--- config.mk ---
export PLATFORM = ihp-sg13g2
export DESIGN_NAME = seg7_scan_decoder
export DESIGN_NICKNAME = d
export VERILOG_FILES = /design/src/rtl/seg7_scan_decoder.sv
export SDC_FILE = /design/constraint.sdc
export NUM_CORES = 1
export LEC_CHECK = 0
export BUFFER_PORTS_ARGS = -buffer_cell sg13g2_buf_2
export CAP_MARGIN = 20
export CORE_MARGIN = 24
export CORE_UTILIZATION = 62
export CTS_BUF_LIST = sg13g2_buf_4 sg13g2_buf_8
export CTS_CLUSTER_SIZE = 7
export DETAILED_ROUTE_END_ITERATION = 12
export GPL_TIMING_DRIVEN = 0
export HOLD_SLACK_MARGIN = 0.1
export PLACE_DENSITY = 0.86
export SYNTH_ARGS = -nofsm -noshare
export SYNTH_HDL_FRONTEND = slang
export SYNTH_SLANG_ARGS = --single-unit
--- constraint.sdc ---
create_clock -name clk -period 3.9 [get_ports clk]
set_clock_uncertainty 0.2 [all_clocks]
set_input_delay 0.39 -clock clk [delete_from_list [all_inputs] [get_ports clk]]
set_output_delay 0.39 -clock clk [all_outputs]
set_load 0.01 [all_outputs]
--- src/rtl/seg7_scan_decoder.sv ---
// Decodes a multiplexed, active-low 7-segment scan bus back into committed hex digits.
// Optional two-flop input synchronizer enabled by defining SEG7DEC_SYNC_EN.
module seg7_scan_decoder #(
   parameter int unsigned STABLE_CNT = 4
) (
   input  logic        clk,
   input  logic        rst,
   input  logic [6:0]  SEG,
   input  logic [3:0]  AN,
   output logic [15:0] value,
   output logic [3:0]  dig_valid,
   output logic        upd,
   output logic        err
);

   localparam logic [3:0] LP_STABLE = 4'(STABLE_CNT);

   logic [6:0]  w_seg;
   logic [3:0]  w_an;

`ifdef SEG7DEC_SYNC_EN
   logic [6:0]  r_seg_s1, r_seg_s2;
   logic [3:0]  r_an_s1, r_an_s2;

   // Idle values keep the decoder quiet until real samples arrive.
   always_ff @(posedge clk or posedge rst) begin
      if (rst) begin
         r_seg_s1 <= 7'h7F;
         r_seg_s2 <= 7'h7F;
         r_an_s1  <= 4'hF;
         r_an_s2  <= 4'hF;
      end else begin
         r_seg_s1 <= SEG;
         r_seg_s2 <= r_seg_s1;
         r_an_s1  <= AN;
         r_an_s2  <= r_an_s1;
      end
   end

   assign w_seg = r_seg_s2;
   assign w_an  = r_an_s2;
`else
   assign w_seg = SEG;
   assign w_an  = AN;
`endif

   logic [1:0]  r_cand_dig;
   logic [4:0]  r_cand_sym;
   logic [3:0]  r_cnt;
   logic [15:0] r_value;
   logic [3:0]  r_dig_valid;
   logic        r_upd;
   logic        r_err;

   logic        w_an_idle;
   logic        w_an_onehot;
   logic [1:0]  w_dig;
   logic        w_sym_ok;
   logic [4:0]  w_sym;
   logic        w_legal;
   logic        w_bad;
   logic        w_same;
   logic        w_commit;
   logic [1:0]  w_cand_dig_nx;
   logic [4:0]  w_cand_sym_nx;
   logic [3:0]  w_cnt_nx;
   logic [15:0] w_value_nx;
   logic [3:0]  w_dig_valid_nx;
   logic        w_upd_nx;

   always_comb begin
      w_an_onehot = 1'b1;
      w_dig       = 2'd0;
      case (w_an)
         4'b1110: w_dig = 2'd0;
         4'b1101: w_dig = 2'd1;
         4'b1011: w_dig = 2'd2;
         4'b0111: w_dig = 2'd3;
         default: w_an_onehot = 1'b0;
      endcase
   end

   // w_sym[4] marks BLANK; w_sym[3:0] is the hex nibble otherwise.
   always_comb begin
      w_sym_ok = 1'b1;
      w_sym    = 5'h00;
      case (w_seg)
         7'b1000000: w_sym = 5'h00;
         7'b1111001: w_sym = 5'h01;
         7'b0100100: w_sym = 5'h02;
         7'b0110000: w_sym = 5'h03;
         7'b0011001: w_sym = 5'h04;
         7'b0010010: w_sym = 5'h05;
         7'b0000010: w_sym = 5'h06;
         7'b1111000: w_sym = 5'h07;
         7'b0000000: w_sym = 5'h08;
         7'b0010000: w_sym = 5'h09;
         7'b0001000: w_sym = 5'h0A;
         7'b0000011: w_sym = 5'h0B;
         7'b1000110: w_sym = 5'h0C;
         7'b0100001: w_sym = 5'h0D;
         7'b0000110: w_sym = 5'h0E;
         7'b0001110: w_sym = 5'h0F;
         7'b1111111: w_sym = 5'h10;
         default:    w_sym_ok = 1'b0;
      endcase
   end

   assign w_an_idle = (w_an == 4'hF);
   assign w_legal   = w_an_onehot && w_sym_ok;
   assign w_bad     = !w_an_idle && !w_legal;
   // A zero run count means there is no candidate.
   assign w_same    = (r_cnt != 4'd0) && (w_dig == r_cand_dig) && (w_sym == r_cand_sym);

   always_comb begin
      w_cand_dig_nx  = r_cand_dig;
      w_cand_sym_nx  = r_cand_sym;
      w_cnt_nx       = r_cnt;
      w_commit       = 1'b0;
      w_value_nx     = r_value;
      w_dig_valid_nx = r_dig_valid;
      w_upd_nx       = 1'b0;

      if (w_bad) begin
         w_cand_dig_nx = 2'd0;
         w_cand_sym_nx = 5'h00;
         w_cnt_nx      = 4'd0;
      end else if (w_legal) begin
         if (w_same) begin
            w_cnt_nx = (r_cnt >= LP_STABLE) ? r_cnt : r_cnt + 4'd1;
         end else begin
            w_cand_dig_nx = w_dig;
            w_cand_sym_nx = w_sym;
            w_cnt_nx      = 4'd1;
         end
         // Commit only on the transition into the stable count, never on saturated repeats.
         w_commit = (w_cnt_nx == LP_STABLE) && !(w_same && (r_cnt == LP_STABLE));
      end

      if (w_commit) begin
         if (w_sym[4]) begin
            w_dig_valid_nx[w_dig] = 1'b0;
         end else begin
            w_value_nx[{w_dig, 2'b00} +: 4] = w_sym[3:0];
            w_dig_valid_nx[w_dig]           = 1'b1;
         end
         w_upd_nx = (w_value_nx != r_value) || (w_dig_valid_nx != r_dig_valid);
      end
   end

   always_ff @(posedge clk or posedge rst) begin
      if (rst) begin
         r_cand_dig  <= 2'd0;
         r_cand_sym  <= 5'h00;
         r_cnt       <= 4'd0;
         r_value     <= 16'h0000;
         r_dig_valid <= 4'b0000;
         r_upd       <= 1'b0;
         r_err       <= 1'b0;
      end else begin
         r_cand_dig  <= w_cand_dig_nx;
         r_cand_sym  <= w_cand_sym_nx;
         r_cnt       <= w_cnt_nx;
         r_value     <= w_value_nx;
         r_dig_valid <= w_dig_valid_nx;
         r_upd       <= w_upd_nx;
         r_err       <= w_bad;
      end
   end

   assign value     = r_value;
   assign dig_valid = r_dig_valid;
   assign upd       = r_upd;
   assign err       = r_err;

endmodule

--- ihp-sg13g2_excerpts/config.mk ---
# Some lines of ihp-sg13g2/config.mk
# A value set with ?= is a default, which the design's own settings replace.
export DONT_USE_CELLS += \
sg13g2_lgcp_1 \
sg13g2_sighold \
sg13g2_slgcp_1 \
sg13g2_dfrbp_2
export MIN_ROUTING_LAYER    ?= Metal2
export MAX_ROUTING_LAYER    ?= Metal5
--- ihp-sg13g2_excerpts/tech.lef ---
# Some lines of ihp-sg13g2/lef/sg13g2_tech.lef
LAYER Metal2
  TYPE ROUTING ;
  DIRECTION VERTICAL ;
  PITCH 0.48 ;
  WIDTH 0.20 ;
END Metal2
LAYER Metal3
  TYPE ROUTING ;
  DIRECTION HORIZONTAL ;
  PITCH 0.42 ;
  WIDTH 0.20 ;
END Metal3
LAYER Metal4
  TYPE ROUTING ;
  DIRECTION VERTICAL ;
  PITCH 0.48 ;
  WIDTH 0.20 ;
END Metal4
LAYER Metal5
  TYPE ROUTING ;
  DIRECTION HORIZONTAL ;
  PITCH 0.42 ;
  WIDTH 0.20 ;
END Metal5
# Some lines of ihp-sg13g2/lef/sg13g2_stdcell.lef
SITE CoreSite
  CLASS CORE ;
  SIZE 0.48 BY 3.78 ;
END CoreSite
--- ihp-sg13g2_excerpts/setRC.tcl ---
# Some lines of ihp-sg13g2/setRC.tcl
# Resistance in kohm and capacitance in pF, per um of wire. Final timing uses extracted values instead.
set_layer_rc -layer Metal2 -resistance 2.53519E-03 -capacitance 1.69121E-04
set_layer_rc -layer Metal3 -resistance 1.54329E-03 -capacitance 1.82832E-04
set_layer_rc -layer Metal4 -resistance 6.31424E-04 -capacitance 1.66454E-04
set_layer_rc -layer Metal5 -resistance 6.84051E-04 -capacitance 8.57431E-05
set_wire_rc -signal -resistance 2.07259E-03 -capacitance 1.73072E-04
set_wire_rc -clock -resistance 2.48603E-03 -capacitance 1.44812E-04
--- ihp-sg13g2_excerpts/cells.lib ---
/* An excerpt, not the whole library; the values are those that the flow read. It holds, for a
   selection of cell families, the type with the most total area after synthesis (run 1). Some cells
   of the worst setup path after layout (run 1) are included. Some of that path's arcs have their
   delay table, with only the index points near the path's slews and loads. Where several tables fit
   an arc's edges, the slowest sets its delay; tables that set no delay on this path are left out.
   The other tables are samples, cut to their first index points. Everything else is left out. */
/* ihp-sg13g2/lib/sg13g2_stdcell_typ_1p20V_25C.lib */
library (sg13g2_stdcell_typ_1p20V_25C) {
  delay_model : table_lookup;
  capacitive_load_unit (1,pf);
  leakage_power_unit : "1pW";
  time_unit : "1ns";
  voltage_unit : "1V";
  input_threshold_pct_fall : 50;
  input_threshold_pct_rise : 50;
  nom_temperature : 25;
  nom_voltage : 1.2;
  output_threshold_pct_fall : 50;
  output_threshold_pct_rise : 50;
  slew_lower_threshold_pct_fall : 20;
  slew_lower_threshold_pct_rise : 20;
  slew_upper_threshold_pct_fall : 80;
  slew_upper_threshold_pct_rise : 80;
  operating_conditions (sg13g2_stdcell_typ_1p20V_25C) {
    process : 1;
    temperature : 25;
    voltage : 1.2;
  }
  lu_table_template (TIMING_DELAY_7x7ds1) {
    variable_1 : input_net_transition;
    variable_2 : total_output_net_capacitance;
  }
  power_lut_template (passive_POWER_7x1ds1) {
    variable_1 : input_transition_time;
  }
  cell (sg13g2_and3_1) {
    area : 12.7008;
    pin (X) {
      direction : "output";
      function : "(A*B*C)";
      max_capacitance : 0.3;
      timing () {
        related_pin : "C";
        timing_sense : positive_unate;
        timing_type : combinational;
        cell_rise (TIMING_DELAY_7x7ds1) {
          index_1 ("0.0966, 0.174, 0.3294, 0.6408");
          index_2 ("0.001, 0.0234");
          values ( \
            "0.132, 0.208011", \
            "0.152779, 0.230248", \
            "0.18448, 0.264937", \
            "0.230182, 0.31692" \
          );
        }
      }
    }
    pin (A) {
      direction : "input";
      capacitance : 0.00253572;
      rise_capacitance : 0.0025286;
      fall_capacitance : 0.00254283;
    }
    pin (B) {
      direction : "input";
      capacitance : 0.00251441;
      rise_capacitance : 0.00255653;
      fall_capacitance : 0.00247229;
    }
    pin (C) {
      direction : "input";
      capacitance : 0.00252248;
      rise_capacitance : 0.00257661;
      fall_capacitance : 0.00246835;
    }
  }
  cell (sg13g2_buf_1) {
    area : 7.2576;
    pin (X) {
      direction : "output";
      function : "A";
      max_capacitance : 0.3;
      timing () {
        related_pin : "A";
        timing_sense : positive_unate;
        timing_type : combinational;
        cell_rise (TIMING_DELAY_7x7ds1) {
          index_1 ("0.0186, 0.0966");
          index_2 ("0.001, 0.0234, 0.039, 0.0648");
          values ( \
            "0.0497009, 0.115315, 0.158891, 0.230819", \
            "0.0829743, 0.149228, 0.192875, 0.26469" \
          );
        }
      }
    }
    pin (A) {
      direction : "input";
      capacitance : 0.00226339;
      rise_capacitance : 0.00229273;
      fall_capacitance : 0.00223405;
    }
  }
  cell (sg13g2_buf_8) {
    area : 23.5872;
    cell_leakage_power : 692.69;
    pin (X) {
      direction : "output";
      function : "A";
      max_capacitance : 2.4;
    }
    pin (A) {
      direction : "input";
      capacitance : 0.00856578;
      rise_capacitance : 0.00870885;
      fall_capacitance : 0.00842272;
    }
  }
  cell (sg13g2_dfrbpq_1) {
    area : 48.9888;
    cell_leakage_power : 510.516;
    pin (Q) {
      direction : "output";
      function : "IQ";
      max_capacitance : 0.3;
    }
    pin (CLK) {
      direction : "input";
      capacitance : 0.00276968;
      rise_capacitance : 0.00296935;
      fall_capacitance : 0.00253673;
      internal_power () {
        rise_power (passive_POWER_7x1ds1) {
          index_1 ("0.0186, 0.0966");
          values ( \
            "0.0110468, 0.0106605" \
          );
        }
      }
    }
    pin (D) {
      direction : "input";
      capacitance : 0.00141962;
      rise_capacitance : 0.00140953;
      fall_capacitance : 0.00142972;
    }
    pin (RESET_B) {
      direction : "input";
      capacitance : 0.00508666;
      rise_capacitance : 0.00509659;
      fall_capacitance : 0.00507838;
    }
    ff (IQ,IQN) {
      clear : "RESET_B'";
      clocked_on : "CLK";
      next_state : "D";
    }
  }
  cell (sg13g2_mux2_1) {
    area : 18.144;
    cell_leakage_power : 246.339;
    pin (X) {
      direction : "output";
      function : "(!S*A0)+(S*A1)";
      max_capacitance : 0.3;
      timing () {
        related_pin : "S";
        timing_sense : negative_unate;
        timing_type : combinational;
        when : "(A0 * !A1)";
        cell_fall (TIMING_DELAY_7x7ds1) {
          index_1 ("0.0186, 0.0966, 0.174");
          index_2 ("0.001, 0.0234, 0.039");
          values ( \
            "0.138607, 0.204684, 0.240811", \
            "0.171992, 0.237997, 0.274246", \
            "0.193266, 0.259153, 0.295551" \
          );
        }
      }
    }
    pin (A0) {
      direction : "input";
      capacitance : 0.00278055;
      rise_capacitance : 0.00282301;
      fall_capacitance : 0.00273808;
    }
    pin (A1) {
      direction : "input";
      capacitance : 0.00288461;
      rise_capacitance : 0.0029269;
      fall_capacitance : 0.00284232;
    }
    pin (S) {
      direction : "input";
      capacitance : 0.00505031;
      rise_capacitance : 0.00509659;
      fall_capacitance : 0.00500403;
    }
  }
  cell (sg13g2_nor3_1) {
    area : 9.072;
    pin (Y) {
      direction : "output";
      function : "!(A+B+C)";
      max_capacitance : 0.3;
      timing () {
        related_pin : "B";
        timing_sense : negative_unate;
        timing_type : combinational;
        cell_fall (TIMING_DELAY_7x7ds1) {
          index_1 ("0.0186, 0.0966");
          index_2 ("0.001, 0.0234, 0.039");
          values ( \
            "0.0273602, 0.0768107, 0.110157", \
            "0.0555303, 0.123415, 0.159222" \
          );
        }
      }
    }
    pin (A) {
      direction : "input";
      capacitance : 0.00301098;
      rise_capacitance : 0.00297013;
      fall_capacitance : 0.00305182;
    }
    pin (B) {
      direction : "input";
      capacitance : 0.00302226;
      rise_capacitance : 0.00301265;
      fall_capacitance : 0.00303188;
    }
    pin (C) {
      direction : "input";
      capacitance : 0.00289876;
      rise_capacitance : 0.00297618;
      fall_capacitance : 0.00282134;
    }
  }
  cell (sg13g2_o21ai_1) {
    area : 9.072;
    cell_leakage_power : 126.64;
    pin (Y) {
      direction : "output";
      function : "!((A1+A2)*B1)";
      max_capacitance : 0.3;
      timing () {
        related_pin : "A2";
        timing_sense : negative_unate;
        timing_type : combinational;
        cell_rise (TIMING_DELAY_7x7ds1) {
          index_1 ("0.0186, 0.0966");
          index_2 ("0.001, 0.0234");
          values ( \
            "0.0584838, 0.216364", \
            "0.0878974, 0.251992" \
          );
        }
      }
    }
    pin (A1) {
      direction : "input";
      capacitance : 0.00337155;
      rise_capacitance : 0.00346418;
      fall_capacitance : 0.00327892;
    }
    pin (A2) {
      direction : "input";
      capacitance : 0.0033406;
      rise_capacitance : 0.00352754;
      fall_capacitance : 0.00315366;
    }
    pin (B1) {
      direction : "input";
      capacitance : 0.00320963;
      rise_capacitance : 0.00329962;
      fall_capacitance : 0.00311964;
    }
  }
  cell (sg13g2_xnor2_1) {
    area : 14.5152;
    cell_leakage_power : 194.767;
    pin (Y) {
      direction : "output";
      function : "!(A^B)";
      max_capacitance : 0.3;
    }
    pin (A) {
      direction : "input";
      capacitance : 0.00562179;
      rise_capacitance : 0.00565498;
      fall_capacitance : 0.0055886;
    }
    pin (B) {
      direction : "input";
      capacitance : 0.00508831;
      rise_capacitance : 0.00510961;
      fall_capacitance : 0.00506701;
    }
  }
  cell (sg13g2_xor2_1) {
    area : 14.5152;
    pin (X) {
      direction : "output";
      function : "(A^B)";
      max_capacitance : 0.3;
      timing () {
        related_pin : "B";
        timing_sense : non_unate;
        timing_type : combinational;
        cell_fall (TIMING_DELAY_7x7ds1) {
          index_1 ("0.174, 0.3294");
          index_2 ("0.001, 0.0234");
          values ( \
            "0.0867431, 0.213214", \
            "0.112062, 0.271723" \
          );
        }
      }
    }
    pin (A) {
      direction : "input";
      capacitance : 0.00574527;
      rise_capacitance : 0.00581365;
      fall_capacitance : 0.00567688;
    }
    pin (B) {
      direction : "input";
      capacitance : 0.00513561;
      rise_capacitance : 0.00521677;
      fall_capacitance : 0.00505445;
    }
  }
}
; The excerpt's cells in the synthesized netlist (run 1)
[synth_cell_usage]
columns = cell, count, total_area_um2
row1 = dfrbpq_1, 33, 1616.6
row2 = mux2_1, 26, 471.7
row3 = buf_8, 8, 188.7
row4 = o21ai_1, 17, 154.2
row5 = xnor2_1, 9, 130.6
row6 = nor3_1, 12, 108.9
row7 = xor2_1, 5, 72.6
row8 = and3_1, 4, 50.8
row9 = buf_1, 7, 50.8
row10 = types not in the excerpt (23), 142, 1327.7
row11 = all cells, 263, 4172.7

; Slew, load and delay along the final worst setup path (run 1)
; Extracted parasitics: loads include the wires, and delays are computed at the effective capacitance, not at the whole load.
[layout_launch]
kind = input port to flip-flop
port_arrival_ns = 0.3900
[layout_path_arcs]
columns = cell, pins, edges, wire_delay_in_ns, input_slew_ns, fanout, load_cap_pF, arc_delay_ns, t_out_ns
row1 = buf_2, A -> X, fall -> fall, 0.0000, 0.0001, 2, 0.0156, 0.0718, 0.4619
row2 = buf_8, A -> X, fall -> fall, 0.0002, 0.0353, 3, 0.0126, 0.0751, 0.5371
row3 = buf_1, A -> X, fall -> fall, 0.0000, 0.0208, 8, 0.0358, 0.1364, 0.6735
row4 = nor3_1, A -> Y, fall -> rise, 0.0006, 0.1161, 3, 0.0205, 0.2818, 0.9559
row5 = and3_1, C -> X, rise -> rise, 0.0005, 0.2840, 1, 0.0040, 0.1858, 1.1422
row6 = nor3_1, B -> Y, rise -> fall, 0.0000, 0.0394, 1, 0.0045, 0.0433, 1.1855
row7 = o21ai_1, A2 -> Y, fall -> rise, 0.0000, 0.0498, 1, 0.0043, 0.0937, 1.2793
row8 = buf_2, A -> X, rise -> rise, 0.0000, 0.0809, 2, 0.0106, 0.1008, 1.3802
row9 = buf_1, A -> X, rise -> rise, 0.0001, 0.0348, 8, 0.0474, 0.1889, 1.5691
row10 = xor2_1, B -> X, rise -> fall, 0.0007, 0.1976, 2, 0.0112, 0.1504, 1.7202
row11 = nor4_2, C -> Y, fall -> rise, 0.0001, 0.1092, 3, 0.0165, 0.2121, 1.9324
row12 = buf_8, A -> X, rise -> rise, 0.0001, 0.1961, 3, 0.0108, 0.1273, 2.0598
row13 = buf_1, A -> X, rise -> rise, 0.0001, 0.0278, 8, 0.0376, 0.1586, 2.2185
row14 = and4_1, C -> X, rise -> rise, 0.0004, 0.1587, 1, 0.0115, 0.2208, 2.4396
row15 = buf_8, A -> X, rise -> rise, 0.0001, 0.0738, 4, 0.0270, 0.0928, 2.5326
row16 = mux2_1, S -> X, rise -> fall, 0.0002, 0.0287, 1, 0.0018, 0.1452, 2.6780
[layout_path_end]
arrival_ns = 2.6780
t_required_ns = 3.8027
slack_ns = 1.1247

==> results of run 1 <==
==> metrics by stage <==
| step | power (mW) | instance area (sq um) | utilization [%] |
|---|---|---|---|
| global route | 0.719 | 4790 | 73.9 |
| detailed placement | 0.527 | 4620 | 71.3 |
| floorplan | 0.506 | 4170 | - |
| CTS | 0.699 | 4790 | 73.9 |
| global placement | 0.522 | 4480 | 69.2 |
| finish | 0.696 | 4790 | 73.9 |
==> kinds of logic (layout without fill, tap and decap cells) <==
family | Yosys count | after routing
flip-flops | 33 | 33
multiplexers | 26 | 26
AO/OA/AOI/OAI | 42 | 42
AND/OR/NAND/NOR | 103 | 103
XOR/XNOR | 14 | 14
buffers and inverters | 45 | 114
==> sequential cells by signal, summed over array words and instances, names as in the netlist <==
name and count:
r_cnt 4, upd 1, value 16, r_cand_sym 5, dig_valid 4, r_cand_dig 2, err 1
==> how the worst min path moves through the flow <==
stage	from	end
3_3_place_gp	r_cand_sym[4]	r_cand_sym[4]
4_1_cts	r_cnt[3]	r_cnt[3]
5_1_grt	r_cnt[3]	r_cnt[3]
6_report	r_cand_sym[4]	r_cand_sym[4]
3_5_place_dp	r_cand_sym[4]	r_cand_sym[4]
2_1_floorplan	r_cand_sym[0]	r_cand_sym[0]
==> synth_stat cells (all sizes together) <==
cell | instances | area, sq um
nor3 | 14 | 142
or2 | 4 | 36.3
and2 | 4 | 36.3
xnor2 | 9 | 131
nor4 | 8 | 98.0
mux2 | 26 | 472
xor2 | 5 | 72.6
and3 | 4 | 50.8
nand3b | 3 | 38.1
nand2b | 3 | 27.2
nor2 | 15 | 109
a22oi | 12 | 130
and4 | 5 | 72.6
dfrbpq | 33 | 1620
nor2b | 6 | 54.4
o21ai | 17 | 154
nand2 | 15 | 112
nand4 | 10 | 109
or3 | 1 | 12.7
a21o | 1 | 12.7
buf | 22 | 319
nand3 | 10 | 90.7
a221oi | 5 | 72.6
inv | 23 | 125
a21oi | 7 | 63.5
or4 | 1 | 14.5
==> layout make-up <==
cell class,count,share of cell area [%]
clock inverters,7,0.796
plain buffers,22,6.67
inverters,23,2.61
multi-input cells,185,44.1
clock buffers,9,2.73
repair buffers,53,9.32
flip-flops and latches,33,33.8
==> layer usage <==
layer	track usage (%)	wire [um]
Metal5	0	14
Metal4	0.186	392
Metal3	10.0	3430
Metal2	17.3	4260
==> worst min-delay path, delay by kind of cell, from the launching register on <==
kind	cells	cell delay (ns)
compound gates	1	0.05
flops	1	0.19
simple gates	1	0.04
==> report_power, final <==
group	switching (mW)	internal, mW	total [mW]
Clock	0.0835	0.0898	0.173
Combinational	0.0371	0.0272	0.0643
Sequential	0.000568	0.457	0.458
Total	0.121	0.574	0.696
==> flow_summary.json, run 1 <==
{
  "cellPowerDensity_mw_per_mm2": 145,
  "critical_path.reg2reg.endpoint": "value[12]",
  "setup_total_negative_slack_ns": 0,
  "num_rows": 21,
  "start_util_pct": 64.4,
  "grt_setup_unrepaired": "no",
  "finalWorstPathRequiredPeriod_ns": 2.78,
  "via_count": 2102,
  "reg2reg_setup_slack_ns": 1.97,
  "gpl.final_weighted_congestion": 0.479,
  "n_tap_cell": 0,
  "compound_gate_fraction_of_synth_area_pct": 10.4,
  "tritoncts.num_buffers": 9,
  "hold_viol": 0,
  "finalNetCount": 340,
  "highest_clock_rate_ghz": 0.360,
  "drive_gt1_share_pct": 18.7,
  "first_pass_grt_wire_length_um": 13100,
  "viasPerCell": 6.33,
  "worst-r2r-cell-count": 10,
  "hold_path_depth": 2,
  "holdBufCountCts": 0,
  "cts_tree": "done",
  "detail_route.iter0.violations": 118,
  "detail_route.drc_violations": 0,
  "post_synthesis_net_count": 276,
  "top_level_ports": 35,
  "die_width_um": 130,
  "fin_hold_ws_ns": 0.106,
  "cp_data_arrival_time_ns": 2.68,
  "setup_ws_ns": 1.12,
  "status": "finished, final reports clean",
  "synth_warnings": 1,
  "synthesized_instance_count": 263,
  "area.sequential_sq_mm": 0.00162,
  "cts_max_level": 3,
  "number_of_buffers_inserted_to_repair_setup_after_cts": 0,
  "maximum_clock_path_buffer_count": 2,
  "synth_cell_types": 32,
  "syn2layout_area_growth_pct": 14.7,
  "worst_setup_ep_type": "register",
  "cp.depth": 16,
  "dpl_worst_slack_ns": 0.908,
  "antennaDiodeCount": 0,
  "crit_slowest_cell": "sg13g2_nor3_1",
  "grt_pass1_vias": 2110,
  "total_gr_overflow": 0,
  "clockRootBuffer": "sg13g2_buf_4",
  "layout.cells.most_common_list": "sg13g2_buf_2, sg13g2_dfrbpq_1, sg13g2_inv_1, sg13g2_buf_1, sg13g2_mux2_1",
  "timing.hold.worst.class": "reg2reg",
  "timing.critical_path.slowest_cell_delay_ns": 0.28,
  "antenna_left": 0,
  "critical_path.cell_chain": "buf_2 -> buf_8 -> buf_1 -> nor3_1 -> and3_1 -> nor3_1 -> o21ai_1 -> buf_2 -> buf_1 -> xor2_1 -> nor4_2 -> buf_8 -> buf_1 -> and4_1 -> buf_8 -> mux2_1",
  "worst-path-max-fanout": 8,
  "filler_cell_count": 311,
  "timing.critical_path.to": "value[12]",
  "cp_launch_point": "SEG[1]",
  "most_frequent_standard_cell_in_the_layout_excluding_fill_and_tap_cells": "sg13g2_buf_2",
  "timing_worst_slew_pin_value_ns": 0.386,
  "setup.worst_path.start_class": "input pin",
  "drt_wl_total_um": 8090,
  "coreArea_sq_mm": 0.00648,
  "combined_area_of_the_multi_input_logic_cells_sq_mm": 0.00211,
  "synthMuxAreaShare_pct": 11.3,
  "clock_slew_at_the_register_clock_pins_of_the_worst_setup_and_hold_paths_ns": 0.04,
  "final.period_utilization_pct": 71.2,
  "timing.max_slew.rel_slack_pct": 84.6,
  "final-setup-viol-count": 0,
  "largest_family_of_logic_cells_by_synthesized_area": "simple AND/OR/NAND/NOR gates",
  "die-area_sq_mm": 0.0169,
  "antenna_found_initial": 0,
  "p_leak_nw": 133,
  "summed_instance_area_of_the_synthesized_netlist_sq_mm": 0.00417,
  "grt_start_max_net_pins": 9,
  "timing.max_cap.violations": 0,
  "post_cts_resize_count": 0,
  "globalRouteTotalUtil_pct": 6.66,
  "portBuffers": 34,
  "post-dp-hpwl_um": 6330,
  "wire_per_inst_um": 24.4,
  "clock_sink_count": 33,
  "ys_ff_latch": 33,
  "critPathRequiredTime_ns": 3.80,
  "fin_cells": 332,
  "worst_r2r_startpoint": "r_cand_dig[0]",
  "timing.setup.critical_path_class": "in2reg",
  "synthesis.area_per_instance_sq_um": 15.9,
  "synth-simple-area-share_pct": 24.0,
  "worst_ir_drop_vdd_mv": 1.21,
  "crit_buf_inv": 8,
  "critical_path.top_delay_family": "buffers and inverters",
  "clk-insertion-delay-late_ns": 0.23,
  "synth-seq-area-share_pct": 38.7,
  "drt_pass1_iterations": 4,
  "drv_fanout": 0,
  "die_height_um": 130,
  "timing_max_transition_violations_final": 0,
  "xor_xnor_cell_area_share_of_the_yosys_netlist_pct": 4.87,
  "numPlacedInstances": 316
}
Power figures use the tool's default switching activity.
==> inputs of run 2 (changes only) <==
--- a/config.mk
+++ b/config.mk
@@ -5,16 +5,17 @@
 export SDC_FILE = /design/constraint.sdc
 export NUM_CORES = 1
 export LEC_CHECK = 0
+export ABC_AREA = 1
 export BUFFER_PORTS_ARGS = -buffer_cell sg13g2_buf_2
 export CAP_MARGIN = 20
 export CORE_MARGIN = 24
-export CORE_UTILIZATION = 62
+export CORE_UTILIZATION = 61
 export CTS_BUF_LIST = sg13g2_buf_4 sg13g2_buf_8
 export CTS_CLUSTER_SIZE = 7
 export DETAILED_ROUTE_END_ITERATION = 12
 export GPL_TIMING_DRIVEN = 0
 export HOLD_SLACK_MARGIN = 0.1
-export PLACE_DENSITY = 0.86
+export PLACE_DENSITY = 0.84
 export SYNTH_ARGS = -nofsm -noshare
 export SYNTH_HDL_FRONTEND = slang
 export SYNTH_SLANG_ARGS = --single-unit
==> constraint.sdc (replaced) <==
create_clock -name clk -period 2.7 [get_ports clk]
set_clock_uncertainty 0.2 [all_clocks]
set_input_delay 0.27 -clock clk [delete_from_list [all_inputs] [get_ports clk]]
set_output_delay 0.27 -clock clk [all_outputs]
set_load 0.01 [all_outputs]
==> flow_summary.json, run 2 <==
{
  "cts_max_level": 3,
  "die_width_um": 136,
  "post-layout-total-power_mw": 0.994,
  "clk-insertion-delay-late_ns": 0.22,
  "clock_sink_count": 33,
  "die-area_sq_mm": 0.0186,
  "cp_data_arrival_time_ns": 2.21,
  "detail_route.drc_violations": 0,
  "xor_xnor_cell_area_share_of_the_yosys_netlist_pct": 1.53,
  "total_gr_overflow": 0,
  "synth-simple-area-share_pct": 46.7,
  "groute.layer.metal2.usage_pct": 18.8,
  "most_frequent_standard_cell_in_the_layout_excluding_fill_and_tap_cells": "sg13g2_nand2_1",
  "drv_fanout": 0,
  "drt_wl_total_um": 10000,
  "timing_max_transition_violations_final": 0,
  "worst_ir_drop_vdd_mv": 1.84,
  "wire_per_inst_um": 21.1,
  "internal-power_mw": 0.808,
  "cts_tree": "done",
  "synth-seq-area-share_pct": 34.0,
  "synth_top_cells_by_area": "sg13g2_dfrbpq_1, sg13g2_nand2_1, sg13g2_nor2_1, sg13g2_nand3_1, sg13g2_inv_1",
  "timing.setup.critical_path_class": "in2reg",
  "critPathRequiredTime_ns": 2.59,
  "drt_pass1_iterations": 4,
  "highest_clock_rate_ghz": 0.432,
  "hold_viol": 0,
  "synthDominantCellAreaShare_pct": 34.0,
  "n_tap_cell": 0,
  "drive_gt1_share_pct": 19.0,
  "start_util_pct": 65.0,
  "globalRouteTotalUtil_pct": 7.73,
  "clockRootBuffer": "sg13g2_buf_4",
  "clock_share_of_power_pct": 26.0,
  "p_comb_share_pct": 8.3,
  "worst_setup_ep_type": "register",
  "yosys-top-cells-count": "sg13g2_nand2_1, sg13g2_nor2_1, sg13g2_nand3_1",
  "holdBufCountCts": 0,
  "synth_cell_types": 26,
  "post_cts_resize_count": 0,
  "timing.hold.worst.class": "reg2reg",
  "worst_r2r_startpoint": "r_cnt[0]",
  "antennaDiodeCount": 0,
  "grt.busiest_layer": "Metal2",
  "hold_path_startpoint": "value[9]",
  "post-dp-hpwl_um": 8090,
  "num_rows": 22,
  "metal4WireLength_um": 472,
  "fin_hold_ws_ns": 0.113,
  "synth_largest_area_cell": "sg13g2_dfrbpq_1",
  "syn2layout_area_growth_pct": 12.6,
  "layout.cells.most_common_list": "sg13g2_nand2_1, sg13g2_nor2_1, sg13g2_inv_1, sg13g2_nand3_1, sg13g2_buf_2",
  "synth_warnings": 1,
  "timing.max_cap.violations": 0,
  "grt_setup_unrepaired": "no",
  "first_pass_grt_wire_length_um": 16100,
  "worst-path-max-fanout": 8,
  "metal3_length_um": 4660,
  "p_leak_nw": 146,
  "antenna_found_initial": 0,
  "timing.max_slew.rel_slack_pct": 86.9,
  "summed_instance_area_of_the_synthesized_netlist_sq_mm": 0.00475,
  "setup.worst_path.start_class": "input pin",
  "post_synthesis_net_count": 419,
  "detail_route.iter0.violations": 153,
  "finish.utilization_pct": 73.2,
  "largest_family_of_logic_cells_by_synthesized_area": "simple AND/OR/NAND/NOR gates",
  "max_ffs_per_register": 16,
  "final-setup-viol-count": 0,
  "post-synth-top-count-cell": "sg13g2_nand2_1",
  "power.share.switching_pct": 18.7,
  "via_count": 2775,
  "final.period_utilization_pct": 85.7,
  "cellPowerDensity_mw_per_mm2": 186,
  "finalWorstPathRequiredPeriod_ns": 2.31,
  "compound_gate_fraction_of_synth_area_pct": 9.93,
  "cp_launch_point": "SEG[5]",
  "p_sw_mw": 0.186,
  "gpl.final_weighted_congestion": 0.498,
  "timing_worst_slew_pin_value_ns": 0.329,
  "coreArea_sq_mm": 0.00730,
  "portBuffers": 34,
  "synthesized_instance_count": 406,
  "finalNetCount": 481,
  "gr-usage-metal3_pct": 12.8,
  "synthesis.area_per_instance_sq_um": 11.7,
  "grt_start_max_net_pins": 9,
  "maximum_clock_path_buffer_count": 2,
  "top_level_ports": 35,
  "synthMuxAreaShare_pct": 0,
  "antenna_left": 0,
  "clock_slew_at_the_register_clock_pins_of_the_worst_setup_and_hold_paths_ns": 0.04,
  "die_height_um": 136,
  "grt_use_metal4_pct": 0,
  "setup_total_negative_slack_ns": 0,
  "status": "finished, final reports clean",
  "seq_power_share_pct": 65.8,
  "number_of_buffers_inserted_to_repair_setup_after_cts": 0,
  "synth_ff_type": "sg13g2_dfrbpq_1",
  "grt_pass1_vias": 2738,
  "viasPerCell": 5.87,
  "metal2Wirelength_um": 4860,
  "tritoncts.num_buffers": 9,
  "ys_ff_latch": 33
}
## run 2: cell count changes after synthesis, sizes merged, moves of 15 or more
cell / before / now
inv: 23 / 44
a21oi: 7 / 27
nor2: 15 / 78
buf: 22 / 7
nand3: 10 / 43
nand2: 15 / 109
mux2: 26 / 0
## run 2: cell type report
type,count,area [sq um]
clock inverters,7,38.1
multi-input cells,322,2760
clock buffers,9,131
inverters,44,261
flip-flops and latches,33,1620
plain buffers,7,111
fillers,377,1950
repair buffers,51,432
## run 2: kinds of logic (layout without fill, tap and decap cells)
kind of cell	Yosys count	after routing
compound gates	49	49
xor+xnor	5	5
buf+inv	51	118
flops	33	33
simple gates	268	268
## run 2: metrics by stage
stage | area, sq um | setup slack, ns | cells
after detailed placement | 5180 | 0.167 | 457
final | 5350 | 0.387 | 473
after global placement | 5060 | 0.673 | 440
after CTS | 5350 | 0.405 | 473
after floorplan | 4750 | 1.03 | 406
after global routing | 5350 | 0.137 | 473
## run 2: critical path, stage by stage
cell and delay (ns):
sg13g2_buf_2 0.10, sg13g2_nand2_2 0.09, sg13g2_nor2_2 0.11, sg13g2_nand2_2 0.10, sg13g2_buf_1 0.18, sg13g2_inv_4 0.05, sg13g2_buf_1 0.18, sg13g2_nor2_1 0.08
sg13g2_nand3_1 0.05, sg13g2_nor2b_1 0.04, sg13g2_nand2b_1 0.06, sg13g2_nand2_2 0.06, sg13g2_inv_1 0.06, sg13g2_nand3_1 0.10, sg13g2_nor2_2 0.19, sg13g2_buf_8 0.13
sg13g2_buf_1 0.23, sg13g2_a21oi_1 0.12
## run 2: power groups by stage
stage / sequential [mW] / clock (mW) / combinational, mW
after global routing: 0.653 / 0.281 / 0.0918
after floorplan: 0.662 / 0 / 0.0509
after global placement: 0.662 / 0 / 0.0737
after detailed placement: 0.662 / 0 / 0.0812
after CTS: 0.653 / 0.261 / 0.0815
final: 0.654 / 0.258 / 0.0822
## run 2: path summary, 6_finish.rpt
path	end	slack [ns]	depth (start not counted)
max	value[1]	0.39	18
min	value[9]	0.11	2
max reg2reg	value[1]	0.86	11
min reg2reg	value[9]	0.11	2
max in group asynchronous	value[14]	1.67	4
min in group asynchronous	r_cand_sym[1]	0.30	3
## run 2: metal layers
layer	share of wire (%)	vias to the layer above
Metal1	-	1451
Metal2	49	1249
Metal3	47	75
Metal4	4.7	0
Metal5	0	-
==> inputs of run 3 (changes only) <==
--- a/config.mk
+++ b/config.mk
@@ -6,16 +6,18 @@
 export NUM_CORES = 1
 export LEC_CHECK = 0
 export ABC_AREA = 1
-export BUFFER_PORTS_ARGS = -buffer_cell sg13g2_buf_2
+export BUFFER_PORTS_ARGS = -buffer_cell sg13g2_buf_4
 export CAP_MARGIN = 20
+export CELL_PAD_IN_SITES_DETAIL_PLACEMENT = 0
+export CELL_PAD_IN_SITES_GLOBAL_PLACEMENT = 1
 export CORE_MARGIN = 24
-export CORE_UTILIZATION = 61
+export CORE_UTILIZATION = 45
 export CTS_BUF_LIST = sg13g2_buf_4 sg13g2_buf_8
 export CTS_CLUSTER_SIZE = 7
 export DETAILED_ROUTE_END_ITERATION = 12
 export GPL_TIMING_DRIVEN = 0
 export HOLD_SLACK_MARGIN = 0.1
-export PLACE_DENSITY = 0.84
+export PLACE_DENSITY = 0.83
 export SYNTH_ARGS = -nofsm -noshare
 export SYNTH_HDL_FRONTEND = slang
 export SYNTH_SLANG_ARGS = --single-unit
==> flow_summary.json, run 3 (same netlist as run 2, synthesis figures left out) <==
{
  "status": "finished, final reports clean",
  "die-area_sq_mm": 0.0227,
  "maximum_clock_path_buffer_count": 2,
  "gr-usage-metal3_pct": 11.4,
  "clockRootBuffer": "sg13g2_buf_4",
  "num_rows": 26,
  "grt.busiest_layer": "Metal2",
  "top_level_ports": 35,
  "cts_tree": "done",
  "finalWorstPathRequiredPeriod_ns": 2.26,
  "first_pass_grt_wire_length_um": 17000,
  "max_ffs_per_register": 16,
  "number_of_buffers_inserted_to_repair_setup_after_cts": 0,
  "p_leak_nw": 304,
  "die_height_um": 151,
  "critPathRequiredTime_ns": 2.59,
  "total_gr_overflow": 0,
  "n_tap_cell": 0,
  "antennaDiodeCount": 0,
  "clk-insertion-delay-late_ns": 0.23,
  "syn2layout_area_growth_pct": 16.5,
  "tritoncts.num_buffers": 9,
  "detail_route.drc_violations": 0,
  "final-setup-viol-count": 0,
  "holdBufCountCts": 0,
  "filler_cell_count": 646,
  "post_cts_resize_count": 0,
  "gpl.final_weighted_congestion": 0.484,
  "post-layout-total-power_mw": 1.00,
  "groute.layer.metal2.usage_pct": 15.8,
  "grt_use_metal4_pct": 0,
  "crit_slowest_cell": "sg13g2_buf_1",
  "worst_setup_ep_type": "register",
  "timing.max_cap.violations": 0,
  "layout.cells.most_common_list": "sg13g2_nand2_1, sg13g2_nor2_1, sg13g2_inv_1, sg13g2_buf_4, sg13g2_nand3_1",
  "finish.utilization_pct": 54.8,
  "post-dp-hpwl_um": 8330,
  "highest_clock_rate_ghz": 0.442,
  "critical_path.cell_chain": "buf_4 -> inv_1 -> nor2_2 -> nand2_2 -> buf_1 -> inv_4 -> buf_1 -> nand2_1 -> nand3_1 -> nor2_1 -> nand3_1 -> nor2_2 -> nand3_1 -> nor2_2 -> buf_8 -> buf_1 -> a21oi_1",
  "detail_route.iter0.violations": 195,
  "critical_path.top_delay_family": "buffers and inverters",
  "grt_start_max_net_pins": 9,
  "drive_gt1_share_pct": 19.0,
  "timing.max_slew.rel_slack_pct": 87.2,
  "coreArea_sq_mm": 0.0101,
  "setup.worst_path.start_class": "input pin",
  "crit_buf_inv": 7,
  "timing_max_transition_violations_final": 0,
  "wire_per_inst_um": 22.0,
  "via_count": 2694,
  "worst-path-max-fanout": 8,
  "grt_setup_unrepaired": "no",
  "antenna_left": 0,
  "hold_viol": 0,
  "grt_pass1_vias": 2825,
  "portBuffers": 34,
  "most_frequent_standard_cell_in_the_layout_excluding_fill_and_tap_cells": "sg13g2_nand2_1",
  "viasPerCell": 5.70,
  "clock_sink_count": 33,
  "cts_max_level": 3,
  "fin_cells": 473,
  "drt_pass1_iterations": 4,
  "timing_worst_slew_pin_value_ns": 0.320,
  "final.period_utilization_pct": 83.8,
  "worst_ir_drop_vdd_mv": 3.49,
  "start_util_pct": 47.1,
  "timing.setup.critical_path_class": "in2reg",
  "cellPowerDensity_mw_per_mm2": 181,
  "die_width_um": 151,
  "antenna_found_initial": 0,
  "drt_wl_total_um": 10400,
  "finalNetCount": 481,
  "numPlacedInstances": 457,
  "timing.hold.worst.class": "reg2reg",
  "clock_slew_at_the_register_clock_pins_of_the_worst_setup_and_hold_paths_ns": 0.04,
  "drv_fanout": 0,
  "globalRouteTotalUtil_pct": 6.68,
  "setup_total_negative_slack_ns": 0,
  "timing.critical_path.slowest_cell_delay_ns": 0.22,
  "cp_data_arrival_time_ns": 2.15
}
[run 3: final timing paths]
path                                from         to  slack, ns  cells past startpoint
min in group asynchronous            rst  value[14]       0.17                      3
worst min-delay path            value[9]   value[9]       0.11                      2
max in group asynchronous            rst   value[1]       1.50                      5
worst min register to register  value[9]   value[9]       0.11                      2
worst max-delay path              SEG[6]   value[1]       0.44                     17
worst max register to register  r_cnt[3]   value[1]       0.88                     11
[run 3: per-layer routing]
layer | wire [um] | share of wire [%] | vias to the layer above
Metal4 | 274 | 2.6 | 0
Metal1 | - | - | 1449
Metal5 | 0 | 0 | -
Metal2 | 5150 | 50 | 1200
Metal3 | 4970 | 48 | 45
[run 3: worst min-delay path, stage by stage, from the launching register on]
cell and delay (ns):
sg13g2_dfrbpq_1 0.19, sg13g2_nand2_1 0.04, sg13g2_nand2_1 0.04
[run 3: per-stage QoR]
step                      worst slack, ns  area [sq um]  hold WS [ns]
final                               0.438          5540         0.107
after floorplan                      1.03          4750        0.0866
after CTS                           0.433          5540         0.113
after global routing                0.158          5540         0.125
after global placement              0.647          5240        0.0956
after detailed placement            0.195          5370        0.0994
[run 3: final cells by class]
type	instances	area (sq um)	area share, %
Buffer	7	111	2.00
Multi-Input combinational cell	322	2760	49.9
Inverter	44	261	4.72
Clock buffer	9	131	2.36
Timing Repair Buffer	51	617	11.1
Sequential cell	33	1620	29.2
Clock inverter	7	38.1	0.688
[run 3: where the power goes]
group	internal, mW	switching [mW]
combinational	0.0295	0.0562
clock	0.130	0.135
sequential	0.653	0.000565
total	0.812	0.192
